$ cat config.mk
export PLATFORM = ihp-sg13g2
export DESIGN_NAME = axi4_burst_master_flat
export DESIGN_NICKNAME = d
export VERILOG_FILES = /design/src/rtl/axi4_burst_master_if.sv /design/src/rtl/axi4_burst_master.sv /design/src/flat_wrapper.sv
export SDC_FILE = /design/constraint.sdc
export NUM_CORES = 1
export LEC_CHECK = 0
export ABC_CLOCK_PERIOD_IN_PS = 910
export BUFFER_PORTS_ARGS = -buffer_cell sg13g2_buf_2
export CAP_MARGIN = 0
export CORE_MARGIN = 17
export CORE_UTILIZATION = 38
export CTS_BUF_LIST = sg13g2_buf_4
export CTS_CLUSTER_DIAMETER = 30
export DETAILED_ROUTE_END_ITERATION = 8
export PLACE_DENSITY = 0.8
export SLEW_MARGIN = 15
export SYNTH_ARGS = -nofsm -noshare
export SYNTH_HDL_FRONTEND = slang
export SYNTH_SLANG_ARGS = --single-unit
$ cat constraint.sdc
create_clock -name ACLK -period 0.91 [get_ports ACLK]
set_input_delay 0.0455 -clock ACLK [delete_from_list [all_inputs] [get_ports ACLK]]
set_output_delay 0.0455 -clock ACLK [all_outputs]
set_load 0.005 [all_outputs]
$ cat src/rtl/axi4_burst_master_if.sv
// rtl/axi4_burst_master_if.sv - AXI4 (AXI3-style signal set) bus bundle between burst master and slave
//
// Purpose: groups the five AXI channels (AW, W, B, AR, R) into one bundle.
// Parameters: ID_W (ID width), ADDR_W (address width), DATA_W (data width);
//             the strobe width is DATA_W/8.
// Modports:
//   master - drives AW*/W*/AR* payload and valids, BREADY, RREADY;
//            samples AWREADY, WREADY, B*, ARREADY, R*.
//   slave  - the mirror image of master.

interface axi4_burst_master_if #(
    parameter int ID_W   = 4,
    parameter int ADDR_W = 32,
    parameter int DATA_W = 64
);
    localparam int STRB_W = DATA_W / 8;

    // Write-address channel
    logic [ID_W-1:0]   AWID;
    logic [ADDR_W-1:0] AWADDR;
    logic [3:0]        AWLEN;
    logic [2:0]        AWSIZE;
    logic [1:0]        AWBURST;
    logic [1:0]        AWLOCK;
    logic [3:0]        AWCACHE;
    logic [2:0]        AWPROT;
    logic              AWVALID;
    logic              AWREADY;

    // Write-data channel
    logic [ID_W-1:0]   WID;
    logic [DATA_W-1:0] WDATA;
    logic [STRB_W-1:0] WSTRB;
    logic              WLAST;
    logic              WVALID;
    logic              WREADY;

    // Write-response channel
    logic [ID_W-1:0]   BID;
    logic [1:0]        BRESP;
    logic              BVALID;
    logic              BREADY;

    // Read-address channel
    logic [ID_W-1:0]   ARID;
    logic [ADDR_W-1:0] ARADDR;
    logic [3:0]        ARLEN;
    logic [2:0]        ARSIZE;
    logic [1:0]        ARBURST;
    logic [1:0]        ARLOCK;
    logic [3:0]        ARCACHE;
    logic [2:0]        ARPROT;
    logic              ARVALID;
    logic              ARREADY;

    // Read-data channel
    logic [ID_W-1:0]   RID;
    logic [DATA_W-1:0] RDATA;
    logic [1:0]        RRESP;
    logic              RLAST;
    logic              RVALID;
    logic              RREADY;

    modport master (
        output AWID, AWADDR, AWLEN, AWSIZE, AWBURST, AWLOCK, AWCACHE, AWPROT, AWVALID,
        input  AWREADY,
        output WID, WDATA, WSTRB, WLAST, WVALID,
        input  WREADY,
        input  BID, BRESP, BVALID,
        output BREADY,
        output ARID, ARADDR, ARLEN, ARSIZE, ARBURST, ARLOCK, ARCACHE, ARPROT, ARVALID,
        input  ARREADY,
        input  RID, RDATA, RRESP, RLAST, RVALID,
        output RREADY
    );

    modport slave (
        input  AWID, AWADDR, AWLEN, AWSIZE, AWBURST, AWLOCK, AWCACHE, AWPROT, AWVALID,
        output AWREADY,
        input  WID, WDATA, WSTRB, WLAST, WVALID,
        output WREADY,
        output BID, BRESP, BVALID,
        input  BREADY,
        input  ARID, ARADDR, ARLEN, ARSIZE, ARBURST, ARLOCK, ARCACHE, ARPROT, ARVALID,
        output ARREADY,
        output RID, RDATA, RRESP, RLAST, RVALID,
        input  RREADY
    );

endinterface

$ cat src/rtl/axi4_burst_master.sv
// rtl/axi4_burst_master.sv - AXI4 INCR burst master driven by a command port and data streams
//
// Purpose: turns one command (write/read, address, length, id) into a single
// INCR burst of 1..16 beats. Write and read paths are independent FSMs, so one
// write and one read can be in flight at once.
//
// Optional feature macro: AXI4_BURST_MASTER_LEN_CHECK_EN
//   defined   - read beats are counted; rd_err latches (sticky until ARESET) when
//               RLAST disagrees with ARLEN.
//   undefined - rd_err is tied to 0 and no read beat counter exists.
//
// Ports:
//   ACLK, ARESET          clock, synchronous active-high reset
//   cmd_valid/cmd_ready   command handshake; cmd_write selects write(1)/read(0)
//   cmd_addr/len/id       burst start address, beats-1, transaction id
//   wd_valid/wd_ready     write-data stream handshake, wd_data/wd_strb payload
//   rd_valid/rd_ready     read-data stream handshake, rd_data/rd_resp/rd_last payload
//   wr_done/wr_resp/wr_id one-cycle completion pulse with captured BRESP/BID
//   rd_err                sticky read length error (optional feature)
//   axi                   AXI bus, master side

module axi4_burst_master #(
    parameter int ID_W     = 4,
    parameter int ADDR_W   = 32,
    parameter int DATA_W   = 64,
    parameter int SIZE_ENC = 3
) (
    input  logic                ACLK,
    input  logic                ARESET,

    input  logic                cmd_valid,
    output logic                cmd_ready,
    input  logic                cmd_write,
    input  logic [ADDR_W-1:0]   cmd_addr,
    input  logic [3:0]          cmd_len,
    input  logic [ID_W-1:0]     cmd_id,

    input  logic                wd_valid,
    output logic                wd_ready,
    input  logic [DATA_W-1:0]   wd_data,
    input  logic [DATA_W/8-1:0] wd_strb,

    output logic                rd_valid,
    input  logic                rd_ready,
    output logic [DATA_W-1:0]   rd_data,
    output logic [1:0]          rd_resp,
    output logic                rd_last,

    output logic                wr_done,
    output logic [1:0]          wr_resp,
    output logic [ID_W-1:0]     wr_id,
    output logic                rd_err,

    axi4_burst_master_if.master axi
);

    typedef enum logic [1:0] {
        W_IDLE = 2'd0,
        W_ADDR = 2'd1,
        W_DATA = 2'd2,
        W_RESP = 2'd3
    } wstate_t;

    typedef enum logic [1:0] {
        R_IDLE = 2'd0,
        R_ADDR = 2'd1,
        R_DATA = 2'd2
    } rstate_t;

    // ------------------------------------------------------------------
    // State and registered payload
    // ------------------------------------------------------------------
    wstate_t             wstate_q, wstate_d;
    logic [ADDR_W-1:0]   awaddr_q, awaddr_d;
    logic [3:0]          awlen_q,  awlen_d;
    logic [ID_W-1:0]     awid_q,   awid_d;
    logic [3:0]          beat_cnt_q, beat_cnt_d;
    logic                wr_done_q, wr_done_d;
    logic [1:0]          wr_resp_q, wr_resp_d;
    logic [ID_W-1:0]     wr_id_q,   wr_id_d;

    rstate_t             rstate_q, rstate_d;
    logic [ADDR_W-1:0]   araddr_q, araddr_d;
    logic [3:0]          arlen_q,  arlen_d;
    logic [ID_W-1:0]     arid_q,   arid_d;

    // ------------------------------------------------------------------
    // Handshake qualifiers
    // ------------------------------------------------------------------
    logic wr_accept;
    logic rd_accept;
    logic w_hs;
    logic r_hs;
    logic wlast;

    // cmd_ready looks at the idle state of whichever path the command targets,
    // so a read can be accepted while a write is busy and vice versa.
    assign cmd_ready = cmd_write ? (wstate_q == W_IDLE) : (rstate_q == R_IDLE);
    assign wr_accept = cmd_valid && cmd_ready && cmd_write;
    assign rd_accept = cmd_valid && cmd_ready && !cmd_write;

    // W beats are only offered after the AW handshake (state W_DATA).
    assign wd_ready  = (wstate_q == W_DATA) && axi.WREADY;
    assign w_hs      = (wstate_q == W_DATA) && wd_valid && axi.WREADY;
    assign wlast     = (wstate_q == W_DATA) && (beat_cnt_q == awlen_q);

    assign rd_valid  = (rstate_q == R_DATA) && axi.RVALID;
    assign r_hs      = (rstate_q == R_DATA) && axi.RVALID && rd_ready;

    // ------------------------------------------------------------------
    // Write-channel outputs
    // ------------------------------------------------------------------
    assign axi.AWID    = awid_q;
    assign axi.AWADDR  = awaddr_q;
    assign axi.AWLEN   = awlen_q;
    assign axi.AWSIZE  = 3'(SIZE_ENC);
    assign axi.AWBURST = 2'b01;
    assign axi.AWLOCK  = 2'b00;
    assign axi.AWCACHE = 4'b0000;
    assign axi.AWPROT  = 3'b000;
    assign axi.AWVALID = (wstate_q == W_ADDR);

    assign axi.WID     = awid_q;
    assign axi.WDATA   = wd_data;
    assign axi.WSTRB   = wd_strb;
    assign axi.WLAST   = wlast;
    assign axi.WVALID  = (wstate_q == W_DATA) && wd_valid;

    assign axi.BREADY  = (wstate_q == W_RESP);

    assign wr_done     = wr_done_q;
    assign wr_resp     = wr_resp_q;
    assign wr_id       = wr_id_q;

    // ------------------------------------------------------------------
    // Read-channel outputs
    // ------------------------------------------------------------------
    assign axi.ARID    = arid_q;
    assign axi.ARADDR  = araddr_q;
    assign axi.ARLEN   = arlen_q;
    assign axi.ARSIZE  = 3'(SIZE_ENC);
    assign axi.ARBURST = 2'b01;
    assign axi.ARLOCK  = 2'b00;
    assign axi.ARCACHE = 4'b0000;
    assign axi.ARPROT  = 3'b000;
    assign axi.ARVALID = (rstate_q == R_ADDR);

    assign axi.RREADY  = (rstate_q == R_DATA) && rd_ready;

    assign rd_data     = axi.RDATA;
    assign rd_resp     = axi.RRESP;
    assign rd_last     = axi.RLAST;

    // ------------------------------------------------------------------
    // Write FSM: next state
    // ------------------------------------------------------------------
    always_comb begin
        wstate_d   = wstate_q;
        awaddr_d   = awaddr_q;
        awlen_d    = awlen_q;
        awid_d     = awid_q;
        beat_cnt_d = beat_cnt_q;
        wr_done_d  = 1'b0;
        wr_resp_d  = wr_resp_q;
        wr_id_d    = wr_id_q;

        case (wstate_q)
            W_IDLE: begin
                if (wr_accept) begin
                    awaddr_d = cmd_addr;
                    awlen_d  = cmd_len;
                    awid_d   = cmd_id;
                    wstate_d = W_ADDR;
                end
            end
            W_ADDR: begin
                if (axi.AWREADY) begin
                    beat_cnt_d = 4'd0;
                    wstate_d   = W_DATA;
                end
            end
            W_DATA: begin
                if (w_hs) begin
                    // The final beat leaves the counter at AWLEN, so it never wraps.
                    if (wlast) begin
                        wstate_d = W_RESP;
                    end else begin
                        beat_cnt_d = beat_cnt_q + 4'd1;
                    end
                end
            end
            W_RESP: begin
                if (axi.BVALID) begin
                    wr_done_d = 1'b1;
                    wr_resp_d = axi.BRESP;
                    wr_id_d   = axi.BID;
                    wstate_d  = W_IDLE;
                end
            end
            default: wstate_d = W_IDLE;
        endcase
    end

    always_ff @(posedge ACLK) begin
        if (ARESET) begin
            wstate_q   <= W_IDLE;
            awaddr_q   <= '0;
            awlen_q    <= '0;
            awid_q     <= '0;
            beat_cnt_q <= '0;
            wr_done_q  <= 1'b0;
            wr_resp_q  <= '0;
            wr_id_q    <= '0;
        end else begin
            wstate_q   <= wstate_d;
            awaddr_q   <= awaddr_d;
            awlen_q    <= awlen_d;
            awid_q     <= awid_d;
            beat_cnt_q <= beat_cnt_d;
            wr_done_q  <= wr_done_d;
            wr_resp_q  <= wr_resp_d;
            wr_id_q    <= wr_id_d;
        end
    end

    // ------------------------------------------------------------------
    // Read FSM: next state
    // ------------------------------------------------------------------
`ifdef AXI4_BURST_MASTER_LEN_CHECK_EN
    logic [3:0] rbeat_cnt_q, rbeat_cnt_d;
    logic       rd_err_q,    rd_err_d;

    assign rd_err = rd_err_q;

    always_comb begin
        rstate_d    = rstate_q;
        araddr_d    = araddr_q;
        arlen_d     = arlen_q;
        arid_d      = arid_q;
        rbeat_cnt_d = rbeat_cnt_q;
        rd_err_d    = rd_err_q;

        case (rstate_q)
            R_IDLE: begin
                if (rd_accept) begin
                    araddr_d = cmd_addr;
                    arlen_d  = cmd_len;
                    arid_d   = cmd_id;
                    rstate_d = R_ADDR;
                end
            end
            R_ADDR: begin
                if (axi.ARREADY) begin
                    rbeat_cnt_d = 4'd0;
                    rstate_d    = R_DATA;
                end
            end
            R_DATA: begin
                if (r_hs) begin
                    if (axi.RLAST) begin
                        if (rbeat_cnt_q != arlen_q) begin
                            rd_err_d = 1'b1;
                        end
                        rstate_d = R_IDLE;
                    end else if (rbeat_cnt_q == arlen_q) begin
                        // Expected last beat came without RLAST: flag it and keep
                        // draining until the slave finally ends the burst. The
                        // counter parks at ARLEN instead of wrapping.
                        rd_err_d = 1'b1;
                    end else begin
                        rbeat_cnt_d = rbeat_cnt_q + 4'd1;
                    end
                end
            end
            default: rstate_d = R_IDLE;
        endcase
    end

    always_ff @(posedge ACLK) begin
        if (ARESET) begin
            rbeat_cnt_q <= '0;
            rd_err_q    <= 1'b0;
        end else begin
            rbeat_cnt_q <= rbeat_cnt_d;
            rd_err_q    <= rd_err_d;
        end
    end
`else
    assign rd_err = 1'b0;

    always_comb begin
        rstate_d = rstate_q;
        araddr_d = araddr_q;
        arlen_d  = arlen_q;
        arid_d   = arid_q;

        case (rstate_q)
            R_IDLE: begin
                if (rd_accept) begin
                    araddr_d = cmd_addr;
                    arlen_d  = cmd_len;
                    arid_d   = cmd_id;
                    rstate_d = R_ADDR;
                end
            end
            R_ADDR: begin
                if (axi.ARREADY) begin
                    rstate_d = R_DATA;
                end
            end
            R_DATA: begin
                if (r_hs && axi.RLAST) begin
                    rstate_d = R_IDLE;
                end
            end
            default: rstate_d = R_IDLE;
        endcase
    end
`endif

    always_ff @(posedge ACLK) begin
        if (ARESET) begin
            rstate_q <= R_IDLE;
            araddr_q <= '0;
            arlen_q  <= '0;
            arid_q   <= '0;
        end else begin
            rstate_q <= rstate_d;
            araddr_q <= araddr_d;
            arlen_q  <= arlen_d;
            arid_q   <= arid_d;
        end
    end

endmodule

$ cat src/flat_wrapper.sv
// flat-port wrapper written by rule: the top's interface ports become plain ports
module axi4_burst_master_flat 
#(
    parameter int ID_W     = 4,
    parameter int ADDR_W   = 32,
    parameter int DATA_W   = 64,
    parameter int SIZE_ENC = 3
)
  (ACLK, ARESET, cmd_valid, cmd_ready, cmd_write, cmd_addr, cmd_len, cmd_id, wd_valid, wd_ready, wd_data, wd_strb, rd_valid, rd_ready, rd_data, rd_resp, rd_last, wr_done, wr_resp, wr_id, rd_err, axi_AWID, axi_AWADDR, axi_AWLEN, axi_AWSIZE, axi_AWBURST, axi_AWLOCK, axi_AWCACHE, axi_AWPROT, axi_AWVALID, axi_AWREADY, axi_WID, axi_WDATA, axi_WSTRB, axi_WLAST, axi_WVALID, axi_WREADY, axi_BID, axi_BRESP, axi_BVALID, axi_BREADY, axi_ARID, axi_ARADDR, axi_ARLEN, axi_ARSIZE, axi_ARBURST, axi_ARLOCK, axi_ARCACHE, axi_ARPROT, axi_ARVALID, axi_ARREADY, axi_RID, axi_RDATA, axi_RRESP, axi_RLAST, axi_RVALID, axi_RREADY);
  axi4_burst_master_if #(.ID_W(ID_W), .ADDR_W(ADDR_W), .DATA_W(DATA_W)) axi_i ();
  input  logic ACLK;
  input  logic ARESET;
  input  logic cmd_valid;
  output logic cmd_ready;
  input  logic cmd_write;
  input  logic [ADDR_W-1:0] cmd_addr;
  input  logic [3:0] cmd_len;
  input  logic [ID_W-1:0] cmd_id;
  input  logic wd_valid;
  output logic wd_ready;
  input  logic [DATA_W-1:0] wd_data;
  input  logic [DATA_W/8-1:0] wd_strb;
  output logic rd_valid;
  input  logic rd_ready;
  output logic [DATA_W-1:0] rd_data;
  output logic [1:0] rd_resp;
  output logic rd_last;
  output logic wr_done;
  output logic [1:0] wr_resp;
  output logic [ID_W-1:0] wr_id;
  output logic rd_err;
  output wire logic [$bits(axi_i.AWID)-1:0] axi_AWID;
  output wire logic [$bits(axi_i.AWADDR)-1:0] axi_AWADDR;
  output wire logic [$bits(axi_i.AWLEN)-1:0] axi_AWLEN;
  output wire logic [$bits(axi_i.AWSIZE)-1:0] axi_AWSIZE;
  output wire logic [$bits(axi_i.AWBURST)-1:0] axi_AWBURST;
  output wire logic [$bits(axi_i.AWLOCK)-1:0] axi_AWLOCK;
  output wire logic [$bits(axi_i.AWCACHE)-1:0] axi_AWCACHE;
  output wire logic [$bits(axi_i.AWPROT)-1:0] axi_AWPROT;
  output wire logic [$bits(axi_i.AWVALID)-1:0] axi_AWVALID;
  input wire logic [$bits(axi_i.AWREADY)-1:0] axi_AWREADY;
  output wire logic [$bits(axi_i.WID)-1:0] axi_WID;
  output wire logic [$bits(axi_i.WDATA)-1:0] axi_WDATA;
  output wire logic [$bits(axi_i.WSTRB)-1:0] axi_WSTRB;
  output wire logic [$bits(axi_i.WLAST)-1:0] axi_WLAST;
  output wire logic [$bits(axi_i.WVALID)-1:0] axi_WVALID;
  input wire logic [$bits(axi_i.WREADY)-1:0] axi_WREADY;
  input wire logic [$bits(axi_i.BID)-1:0] axi_BID;
  input wire logic [$bits(axi_i.BRESP)-1:0] axi_BRESP;
  input wire logic [$bits(axi_i.BVALID)-1:0] axi_BVALID;
  output wire logic [$bits(axi_i.BREADY)-1:0] axi_BREADY;
  output wire logic [$bits(axi_i.ARID)-1:0] axi_ARID;
  output wire logic [$bits(axi_i.ARADDR)-1:0] axi_ARADDR;
  output wire logic [$bits(axi_i.ARLEN)-1:0] axi_ARLEN;
  output wire logic [$bits(axi_i.ARSIZE)-1:0] axi_ARSIZE;
  output wire logic [$bits(axi_i.ARBURST)-1:0] axi_ARBURST;
  output wire logic [$bits(axi_i.ARLOCK)-1:0] axi_ARLOCK;
  output wire logic [$bits(axi_i.ARCACHE)-1:0] axi_ARCACHE;
  output wire logic [$bits(axi_i.ARPROT)-1:0] axi_ARPROT;
  output wire logic [$bits(axi_i.ARVALID)-1:0] axi_ARVALID;
  input wire logic [$bits(axi_i.ARREADY)-1:0] axi_ARREADY;
  input wire logic [$bits(axi_i.RID)-1:0] axi_RID;
  input wire logic [$bits(axi_i.RDATA)-1:0] axi_RDATA;
  input wire logic [$bits(axi_i.RRESP)-1:0] axi_RRESP;
  input wire logic [$bits(axi_i.RLAST)-1:0] axi_RLAST;
  input wire logic [$bits(axi_i.RVALID)-1:0] axi_RVALID;
  output wire logic [$bits(axi_i.RREADY)-1:0] axi_RREADY;
  assign axi_AWID = axi_i.AWID;
  assign axi_AWADDR = axi_i.AWADDR;
  assign axi_AWLEN = axi_i.AWLEN;
  assign axi_AWSIZE = axi_i.AWSIZE;
  assign axi_AWBURST = axi_i.AWBURST;
  assign axi_AWLOCK = axi_i.AWLOCK;
  assign axi_AWCACHE = axi_i.AWCACHE;
  assign axi_AWPROT = axi_i.AWPROT;
  assign axi_AWVALID = axi_i.AWVALID;
  assign axi_i.AWREADY = axi_AWREADY;
  assign axi_WID = axi_i.WID;
  assign axi_WDATA = axi_i.WDATA;
  assign axi_WSTRB = axi_i.WSTRB;
  assign axi_WLAST = axi_i.WLAST;
  assign axi_WVALID = axi_i.WVALID;
  assign axi_i.WREADY = axi_WREADY;
  assign axi_i.BID = axi_BID;
  assign axi_i.BRESP = axi_BRESP;
  assign axi_i.BVALID = axi_BVALID;
  assign axi_BREADY = axi_i.BREADY;
  assign axi_ARID = axi_i.ARID;
  assign axi_ARADDR = axi_i.ARADDR;
  assign axi_ARLEN = axi_i.ARLEN;
  assign axi_ARSIZE = axi_i.ARSIZE;
  assign axi_ARBURST = axi_i.ARBURST;
  assign axi_ARLOCK = axi_i.ARLOCK;
  assign axi_ARCACHE = axi_i.ARCACHE;
  assign axi_ARPROT = axi_i.ARPROT;
  assign axi_ARVALID = axi_i.ARVALID;
  assign axi_i.ARREADY = axi_ARREADY;
  assign axi_i.RID = axi_RID;
  assign axi_i.RDATA = axi_RDATA;
  assign axi_i.RRESP = axi_RRESP;
  assign axi_i.RLAST = axi_RLAST;
  assign axi_i.RVALID = axi_RVALID;
  assign axi_RREADY = axi_i.RREADY;
  axi4_burst_master #(.ID_W(ID_W), .ADDR_W(ADDR_W), .DATA_W(DATA_W), .SIZE_ENC(SIZE_ENC)) u_core (.ACLK(ACLK), .ARESET(ARESET), .cmd_valid(cmd_valid), .cmd_ready(cmd_ready), .cmd_write(cmd_write), .cmd_addr(cmd_addr), .cmd_len(cmd_len), .cmd_id(cmd_id), .wd_valid(wd_valid), .wd_ready(wd_ready), .wd_data(wd_data), .wd_strb(wd_strb), .rd_valid(rd_valid), .rd_ready(rd_ready), .rd_data(rd_data), .rd_resp(rd_resp), .rd_last(rd_last), .wr_done(wr_done), .wr_resp(wr_resp), .wr_id(wr_id), .rd_err(rd_err), .axi(axi_i));
endmodule
==> results by group, run 1 <==
Power and ir drop
  • LEAKAGE: 711 nW
  • PD cells: 649 mW/mm²
  • Peak VDD IR: 19.0 mV

Clock tree
  • CTS tree: done
  • H-tree levels: 4
  • CTS Buf Count: 17
  • CTS sink count: 95
  • Root buffer cell: buf_4
  • Clock transition at the registers of the reported paths: 0.05 ns
  • Skew-Pair Late Insertion Delay: 0.30 ns
  • Clock Tree Buf Depth: 2

Job
  • MaxCap Viol Count: 0

Layout
  • Nets: 1078
  • Commonest non-fill, non-tap cells in the layout: 171 x buf_2, 134 x nand2_2, 101 x tiehi
  • Area grow syn2layout: 55.3%
  • Inserted Diodes: 0
  • Most common cell after layout, fill and taps aside: buf_2
  • Share of cells above drive strength 1: 0.538

Place
  • Post-DP HPWL: 17000 µm
  • Port bufs: 158
  • Global placement routability congestion: 0.538

Global route
  • Largest net degree at the start of global routing: 17
  • First-pass GRT wire length: 34800 µm
  • GRT Overall Usage: 0.0879
  • Antenna violations before repair: 0
  • GRT Residual Overflow: 0
  • Vias in the first global route: 4818

Floorplan
  • N_taps: 0
  • Core footprint: 0.0231 mm²
  • Die ar.: 0.0351 mm²
  • # rows: 40
  • Starting Density: 0.387
  • I/O pin count: 468
  • Die X: 187 µm
  • Die height: 187 µm

Timing
  • RSZ-0062 raised after global routing: true
  • Slew Limit Headroom: 0.898
  • Final Setup Violations: 100
  • Crit path time final: 1.14 ns
  • Max Freq: 881 MHz
  • Tcrit/Tclk final: 1.25
  • Final count of hold timing violations: 0
  • Hold Slack: 0.0392 ns
  • Setup_tns: -10.22 ns
  • Max-fanout violation count: 1
  • Final slew viol count: 0
  • Final setup margin: -0.225 ns
  • Clock skew: 0.00650 ns
  • Transition time of the tightest slew-check pin: 0.256 ns

Routing
  • WL/cell: 28.0 µm
  • Total wire length: 24600 µm
  • Vias: 4504
  • DRC: 0
  • Initial DRC count: 272
  • Post-route ant nets: 0
  • DRT Pass-1 Iters: 4
  • Avg Vias per Cell: 5.14

Worst setup path
  • Worst-path maximum fanout: 4
  • Setup crit start kind: register
  • Arr. time, crit path: 1.31 ns
  • CP top delay family: simple AND/OR/NAND/NOR gates
  • Crit Path Category: register to register
  • CP Buf/Inv Count: 3
  • Crit-path max cell delay: 0.19 ns
  • Worst Path Required: 1.08 ns
  • Crit end category: register
  • Slowest cell on the critical path: dfrbpq_2
  • Worst-path cell chain: xor2_1 -> nor4_2 -> buf_2 -> buf_1 -> buf_8 -> nand3_1 -> a21oi_1

Synthesis
  • Yosys top cell area share: 0.521
  • Post-synth cell types: 28
  • Post-synthesis register bit count: 95
  • Synth area leaders: dfrbpq_1 52%, buf_1 16%, nand2_1 14%, a21oi_1 9.1%, buf_8 1.3%
  • Post-synthesis sequential area ratio: 0.521
  • YS warnings: 1
  • Synth Area per Inst: 14.4 µm²
  • Synth Instances: 622
  • Cell Area, Synth: 0.00893 mm²
  • Dominant cell type by area after synthesis: dfrbpq_1

Outcome
  • Status: finished, violations left
  • Failing checks: max-fanout violations, negative setup slack

Hold path
  • HP Class: primary input to register
[flip-flops by register name (all words and copies together) (netlist names)]
| name | count |
|---|---|
| u_core.axi.ARID | 4 |
| u_core.axi.ARADDR | 32 |
| u_core.wstate_q | 2 |
| u_core.wr_done | 1 |
| u_core.wr_id | 4 |
| u_core.beat_cnt_q | 4 |
| u_core.rstate_q | 2 |
| u_core.axi.AWID | 4 |
| u_core.wr_resp | 2 |
| u_core.axi.ARLEN | 4 |
| u_core.axi.AWADDR | 32 |
| u_core.axi.AWLEN | 4 |
[where the power goes]
part	internal (W)	switching (W)	total [W]
clock	0.000686	0.000910	0.00160
sequential	0.00585	0.0000728	0.00592
combinational	0.000833	0.000655	0.00149
total	0.00737	0.00164	0.00901
[timing repair]
item	4_1_cts	5_1_grt
cloned	0	0
setup buffers	33	19
hold buffers	49	0
endpoints found under the hold margin	90	0
pin swaps	103	72
gates resized for setup	183	143
setup endpoints to repair	89	99
[per-layer routing]
layer	vias to the layer above	wire, µm	GRT usage
Metal5	-	0	0
Metal4	0	600	0.00466
Metal3	95	10600	0.141
Metal2	2124	13400	0.215
Metal1	2285	-	-
[tightest hold or removal path: stages]
cell	delay [ns]
buf_2	0.11
buf_8	0.12
a21oi_2	0.03
[metrics by stage]
step	util	total power (W)	instance area [µm²]	setup slack, ns	std cells
floorplan	-	0.00649	9820	-0.0291	744
global route	0.601	0.00933	13900	-0.282	877
CTS	0.565	0.00886	13000	-0.185	867
detailed placement	0.455	0.00680	10500	-0.0741	770
finish	0.601	0.00901	13900	-0.225	877
global placement	0.455	0.00678	10500	-0.0497	770
[path summary, 6_finish.rpt]
path,from,to,slack [ns],cells past startpoint
worst max-delay path,u_core.axi.AWLEN[1],u_core.wstate_q[0],-0.23,7
worst min-delay path,ARESET,u_core.axi.ARLEN[2],0.04,3
worst max register to register,u_core.axi.AWLEN[1],u_core.wstate_q[0],-0.23,7
worst min register to register,u_core.axi.AWADDR[2],u_core.axi.AWADDR[2],0.30,2
[cell families after synthesis]
family,after synthesis,synth area share
simple gates,211,0.186
buf+inv,209,0.180
compound gates,100,0.103
flops,95,0.521
xor+xnor,4,0.00650
other cells,2,0.00163
mux,1,0.00203
[synth_stat cells, drive strengths merged]
master	instances
and3	2
nand4	2
nor2b	5
a21o	1
tielo	1
nand2	173
a21oi	90
nor3	2
or4	4
dfrbpq	95
buf	205
o21ai	4
tiehi	1
nand3	5
nor4	2
mux2	1
nand2b	2
inv	4
and2	8
nor2	6
xor2	4
a22oi	5
[cell type report]
type                            instances  area [µm²]
Multi-Input combinational cell        316        3570
Inverter                                4        21.8
Timing Repair Buffer                  320        4460
Tie cell                              124         900
Clock buffer                           17         247
Sequential cell                        95        4670
Clock inverter                          1        5.44
Fill cell                            1131        9210
(Power assumes the default switching activity.)
==> run 2: changes to the inputs <==
--- a/config.mk
+++ b/config.mk
@@ -8,12 +8,14 @@
 export ABC_CLOCK_PERIOD_IN_PS = 910
 export BUFFER_PORTS_ARGS = -buffer_cell sg13g2_buf_2
 export CAP_MARGIN = 0
+export CELL_PAD_IN_SITES_DETAIL_PLACEMENT = 0
+export CELL_PAD_IN_SITES_GLOBAL_PLACEMENT = 1
 export CORE_MARGIN = 17
-export CORE_UTILIZATION = 38
+export CORE_UTILIZATION = 26
 export CTS_BUF_LIST = sg13g2_buf_4
 export CTS_CLUSTER_DIAMETER = 30
 export DETAILED_ROUTE_END_ITERATION = 8
-export PLACE_DENSITY = 0.8
+export PLACE_DENSITY_LB_ADDON = 0.1
 export SLEW_MARGIN = 15
 export SYNTH_ARGS = -nofsm -noshare
 export SYNTH_HDL_FRONTEND = slang
==> run 2 against run 1 <==
The run still ends with max-fanout violations, negative setup slack unresolved. Clock skew rose by 0.00061 ns. Clock power is essentially flat. Highest routed layer unchanged. Global-route usage is 2.3 points lower. Largest power group unchanged. Critical endpoint is now axi_WLAST.
==> results by group, run 2 (synthesis results as in run 1) <==
Outcome
  • Status: finished, violations left
  • Failing checks: max-fanout violations, negative setup slack

Routing
  • Total wire length: 24200 µm
  • Vias: 4245
  • WL/cell: 28.0 µm
  • DRT Pass-1 Iters: 4
  • Initial DRC count: 151
  • Post-route ant nets: 0
  • Avg Vias per Cell: 4.90
  • DRC: 0

Worst setup path
  • Worst-path maximum fanout: 2
  • Arr. time, crit path: 1.11 ns
  • Worst reg-to-reg path cell count: 6
  • Crit end category: output pin
  • Crit Path Category: register to output pin
  • Worst Path Required: 0.86 ns
  • Setup crit start kind: register

Timing
  • Clock skew: 0.00712 ns
  • Final Setup Violations: 92
  • Slew Limit Headroom: 0.896
  • Transition time of the tightest slew-check pin: 0.262 ns
  • Crit path time final: 1.15 ns
  • Tcrit/Tclk final: 1.27
  • Max Freq: 868 MHz
  • Final setup margin: -0.242 ns
  • Final count of hold timing violations: 0
  • Final slew viol count: 0
  • Max-fanout violation count: 1
  • RSZ-0062 raised after global routing: true

Floorplan
  • Die height: 219 µm
  • Die ar.: 0.0481 mm²
  • Die X: 219 µm
  • Core footprint: 0.0335 mm²
  • I/O pin count: 468
  • Starting Density: 0.266
  • # rows: 48
  • N_taps: 0

Global route
  • First-pass GRT wire length: 35100 µm
  • Global Route Metal4 Usage: 0.00667
  • Antenna violations before repair: 0
  • GR peak layer: Metal2
  • GR Layer Usage Metal3: 0.108
  • Vias in the first global route: 4794
  • GRT Residual Overflow: 0
  • GRT Overall Usage: 0.0648
  • GRT Metal2 Usage: 0.149
  • Largest net degree at the start of global routing: 17

Place
  • Post-DP HPWL: 19000 µm
  • Placed cell area: 0.0105 mm²
  • Placed instance count: 771
  • Port bufs: 158
  • Setup WS pre-CTS: -0.0979 ns
  • Global placement routability congestion: 0.575

Layout
  • Inserted Diodes: 0
  • Nets: 1067
  • Core Util, Final: 0.398
  • Commonest non-fill, non-tap cells in the layout: 173 x buf_2, 111 x nand2_2, 101 x tiehi
  • Area grow syn2layout: 49.3%
  • Finished Layout Cells: 866
  • Share of cells above drive strength 1: 0.508
  • # fillers: 2178
  • Post-route cell area: 0.0133 mm²
  • Most common cell after layout, fill and taps aside: buf_2

Job
  • MaxCap Viol Count: 0

Power and ir drop
  • Peak VDD IR: 16.2 mV
  • PD cells: 665 mW/mm²
  • LEAKAGE: 1350 nW

Clock tree
  • CTS Buf Count: 17
  • H-tree levels: 4
  • Root buffer cell: buf_4
  • Skew-Pair Late Insertion Delay: 0.30 ns
  • CTS tree: done
  • Clock Tree Buf Depth: 2
  • CTS sink count: 95
  • Clock transition at the registers of the reported paths: 0.05 ns

Hold path
  • HP Class: primary input to register
  • Hold path depth: 4
## run 2: worst paths after layout
| path | slack (ns) | from | to |
|---|---|---|---|
| setup reg to reg | -0.11 | u_core.rstate_q[1] | u_core.axi.ARADDR[18] |
| hold / removal | 0.04 | axi_RLAST | u_core.rstate_q[1] |
| hold reg to reg | 0.30 | u_core.axi.AWADDR[5] | u_core.axi.AWADDR[5] |
| setup / recovery | -0.24 | u_core.axi.AWLEN[2] | axi_WLAST |
## run 2: worst max-delay path, stage by stage (launching register included)
cell      delay (ns)
dfrbpq_2        0.20
xor2_1          0.11
nor4_2          0.17
buf_2           0.12
buf_1           0.06
and2_1          0.08
buf_2           0.08
## run 2: per-stage QoR
step	hold WS (ns)	total power, W	TNS, ns
2_1_floorplan	0.144	0.00649	-0.0471
3_3_place_gp	0.0910	0.00682	-1.12
3_5_place_dp	0.0910	0.00682	-3.03
4_1_cts	0.00256	0.00879	-3.05
5_1_grt	0.0173	0.00925	-12.78
6_report	0.0432	0.00886	-5.85
## run 2: cell type report
cell class | count | area (µm²) | share of cell area
repair buffers | 309 | 4010 | 0.301
flip-flops and latches | 95 | 4670 | 0.350
multi-input cells | 316 | 3480 | 0.261
tie cells | 124 | 900 | 0.0675
clock buffers | 17 | 247 | 0.0185
clock inverters | 1 | 5.44 | 0.000408
inverters | 4 | 21.8 | 0.00163
## run 2: what timing repair did
action                                 in CTS  in global routing
setup endpoints to repair                  75                 98
pin swaps                                  63                 62
hold buffers                               50                  1
setup buffers                              15                 14
endpoints found under the hold margin      90                  1
resized for setup                         140                127
## run 2: power breakdown
part | switching (W) | internal [W]
Sequential | 0.0000751 | 0.00585
Combinational | 0.000595 | 0.000732
Clock | 0.000920 | 0.000686
Total | 0.00159 | 0.00727
## run 2: routing by layer
metal / part of all wire / vias up / wire length, µm
Metal2: 0.54 / 1906 / 13100
Metal5: 0 / - / 0
Metal4: 0.015 / 0 / 361
Metal3: 0.44 / 77 / 10700
Metal1: - / 2262 / -
==> run 3: changes to the inputs <==
--- a/config.mk
+++ b/config.mk
@@ -12,7 +12,6 @@
 export CELL_PAD_IN_SITES_GLOBAL_PLACEMENT = 1
 export CORE_MARGIN = 17
 export CORE_UTILIZATION = 26
-export CTS_BUF_LIST = sg13g2_buf_4
 export CTS_CLUSTER_DIAMETER = 30
 export DETAILED_ROUTE_END_ITERATION = 8
 export PLACE_DENSITY_LB_ADDON = 0.1
==> constraint.sdc (replaced) <==
create_clock -name ACLK -period 0.91 [get_ports ACLK]
set_input_delay 0.1365 -clock ACLK [delete_from_list [all_inputs] [get_ports ACLK]]
set_output_delay 0.1365 -clock ACLK [all_outputs]
set_load 0.005 [all_outputs]
==> run 3 against run 2 <==
The run still ends with max-fanout violations, negative setup slack unresolved. Critical endpoint unchanged. Flip-flop and latch count is the same. Global-route usage is essentially flat. Largest cell class unchanged. Largest power group unchanged. Count of clock-buffer cells in the layout is the same.
==> results by group, run 3 (synthesis results as in run 1) <==
Outcome
  • Status: finished, violations left
  • Failing checks: max-fanout violations, negative setup slack

Global route
  • Vias in the first global route: 4770
  • GRT Residual Overflow: 0
  • Largest net degree at the start of global routing: 17
  • First-pass GRT wire length: 34700 µm
  • Antenna violations before repair: 0
  • GRT Overall Usage: 0.0646

Clock tree
  • CTS Buf Count: 17
  • CTS tree: done
  • H-tree levels: 4
  • Root buffer cell: buf_8
  • Clock Tree Buf Depth: 2
  • CTS sink count: 95
  • Clock transition at the registers of the reported paths: 0.03 ns
  • Skew-Pair Late Insertion Delay: 0.30 ns

Layout
  • Nets: 1043
  • Share of cells above drive strength 1: 0.555
  • Commonest non-fill, non-tap cells in the layout: 170 x buf_2, 121 x nand2_2, 101 x tiehi
  • # fillers: 2150
  • Most common cell after layout, fill and taps aside: buf_2
  • Finished Layout Cells: 842
  • Area grow syn2layout: 52.5%
  • Inserted Diodes: 0

Floorplan
  • Die ar.: 0.0481 mm²
  • N_taps: 0
  • Die height: 219 µm
  • Die X: 219 µm
  • I/O pin count: 468
  • Core footprint: 0.0335 mm²
  • # rows: 48
  • Starting Density: 0.266

Timing
  • Slew Limit Headroom: 0.901
  • Final slew viol count: 0
  • Transition time of the tightest slew-check pin: 0.247 ns
  • Crit path time final: 1.17 ns
  • Max-fanout violation count: 1
  • Final setup margin: -0.262 ns
  • Setup_tns: -7.19 ns
  • RSZ-0062 raised after global routing: true
  • Final count of hold timing violations: 0
  • Tcrit/Tclk final: 1.29
  • Clock skew: 0.00181 ns
  • Final Setup Violations: 99
  • Max Freq: 853 MHz

Power and ir drop
  • Clk pwr share: 0.351
  • Switching part of the total: 0.175
  • Peak VDD IR: 8.77 mV
  • Comb pwr share: 0.116
  • P_int: 0.00921 W
  • Psw: 0.00196 W
  • PD cells: 820 mW/mm²
  • LEAKAGE: 1340 nW
  • Sequential Power Share: 0.533

Job
  • MaxCap Viol Count: 0

Place
  • Placed instance count: 775
  • Global placement routability congestion: 0.572
  • Post-DP HPWL: 19000 µm
  • Port bufs: 158

Worst setup path
  • Arr. time, crit path: 1.04 ns
  • Worst-path maximum fanout: 2
  • Reg2reg start: u_core.wstate_q[0]
  • Critical path origin: u_core.axi.AWLEN[2]
  • Setup crit start kind: register
  • Crit Path Category: register to output pin
  • Worst Path Required: 0.77 ns
  • Crit end category: output pin

Routing
  • WL/cell: 28.5 µm
  • Post-route ant nets: 0
  • DRT Pass-1 Iters: 4
  • DRC: 0
  • Total wire length: 24000 µm
  • Metal3 WL: 10700 µm
  • Avg Vias per Cell: 5.04
  • Initial DRC count: 146
  • Metal4 Wirelength: 412 µm
  • Metal2 Wirelength: 12800 µm
  • Vias: 4241

Hold path
  • HP Class: primary input to register
  • Min-delay src: cmd_id[2]
-- run 3: changes by cell type in the layout (fill, tap and decap cells not counted) --
cell           delta
dlygate4sd3_1    -33
nand2_2          +10
dfrbpq_2          -2
buf_1             +1
buf_4            -16
a21oi_2          +11
buf_16           +16
buf_8            +11
a21oi_1          -11
dfrbpq_1          +2
buf_2             -3
nand2_1          -10
-- run 3: metrics by stage --
step / cell area (µm²) / worst slack (ns) / util / hold WS [ns] / power, W
6_report: 13600 / -0.262 / 0.406 / 0.0191 / 0.0112
5_1_grt: 13600 / -0.353 / 0.406 / 0.000819 / 0.0116
4_1_cts: 12800 / -0.280 / 0.382 / 0.000195 / 0.0111
3_5_place_dp: 10600 / -0.0809 / 0.317 / 0.273 / 0.00684
3_3_place_gp: 10600 / -0.0482 / 0.317 / 0.273 / 0.00684
2_1_floorplan: 9820 / -0.0291 / - / 0.242 / 0.00649
-- run 3: path summary, 6_finish.rpt --
kind,to,cells after the start,slack [ns]
max,axi_WLAST,5,-0.26
min,u_core.axi.ARID[2],3,0.02
max reg2reg,u_core.axi.AWADDR[28],8,-0.12
min reg2reg,u_core.axi.AWADDR[6],2,0.29
-- run 3: routing by layer --
metal / track usage / share of wire / vias up
Metal4: 0.00667 / 0.017 / 2
Metal1: - / - / 2219
Metal3: 0.106 / 0.45 / 86
Metal2: 0.151 / 0.54 / 1934
Metal5: 0 / 0.00025 / -
-- run 3: worst max-delay path: stages, from the launching register on --
cell and delay, ns:
dfrbpq_2 0.19, xor2_1 0.11, nor4_2 0.16, buf_2 0.11, and2_1 0.09, buf_2 0.08
-- run 3: repair_timing --
action | in CTS | in global routing
pin swaps | 114 | 70
endpoints found under the hold margin | 14 | 6
setup buffers | 24 | 7
gates resized for setup | 180 | 108
setup endpoints to repair | 72 | 102
hold buffers | 12 | 6
-- run 3: cell type report --
class,count,area [µm²],share of cell area
multi-input cells,316,3570,0.262
clock buffers,17,749,0.0550
clock inverters,1,5.44,0.000400
flip-flops and latches,95,4670,0.343
tie cells,124,900,0.0661
inverters,4,21.8,0.00160
repair buffers,285,3700,0.272
-- run 3: power groups by stage --
stage	Clock (W)	Combinational, W	Sequential (W)
floorplan	0	0.000509	0.00598
global placement	0	0.000843	0.00599
detailed placement	0	0.000846	0.00600
CTS	0.00404	0.00114	0.00595
global route	0.00420	0.00141	0.00597
finish	0.00392	0.00129	0.00595
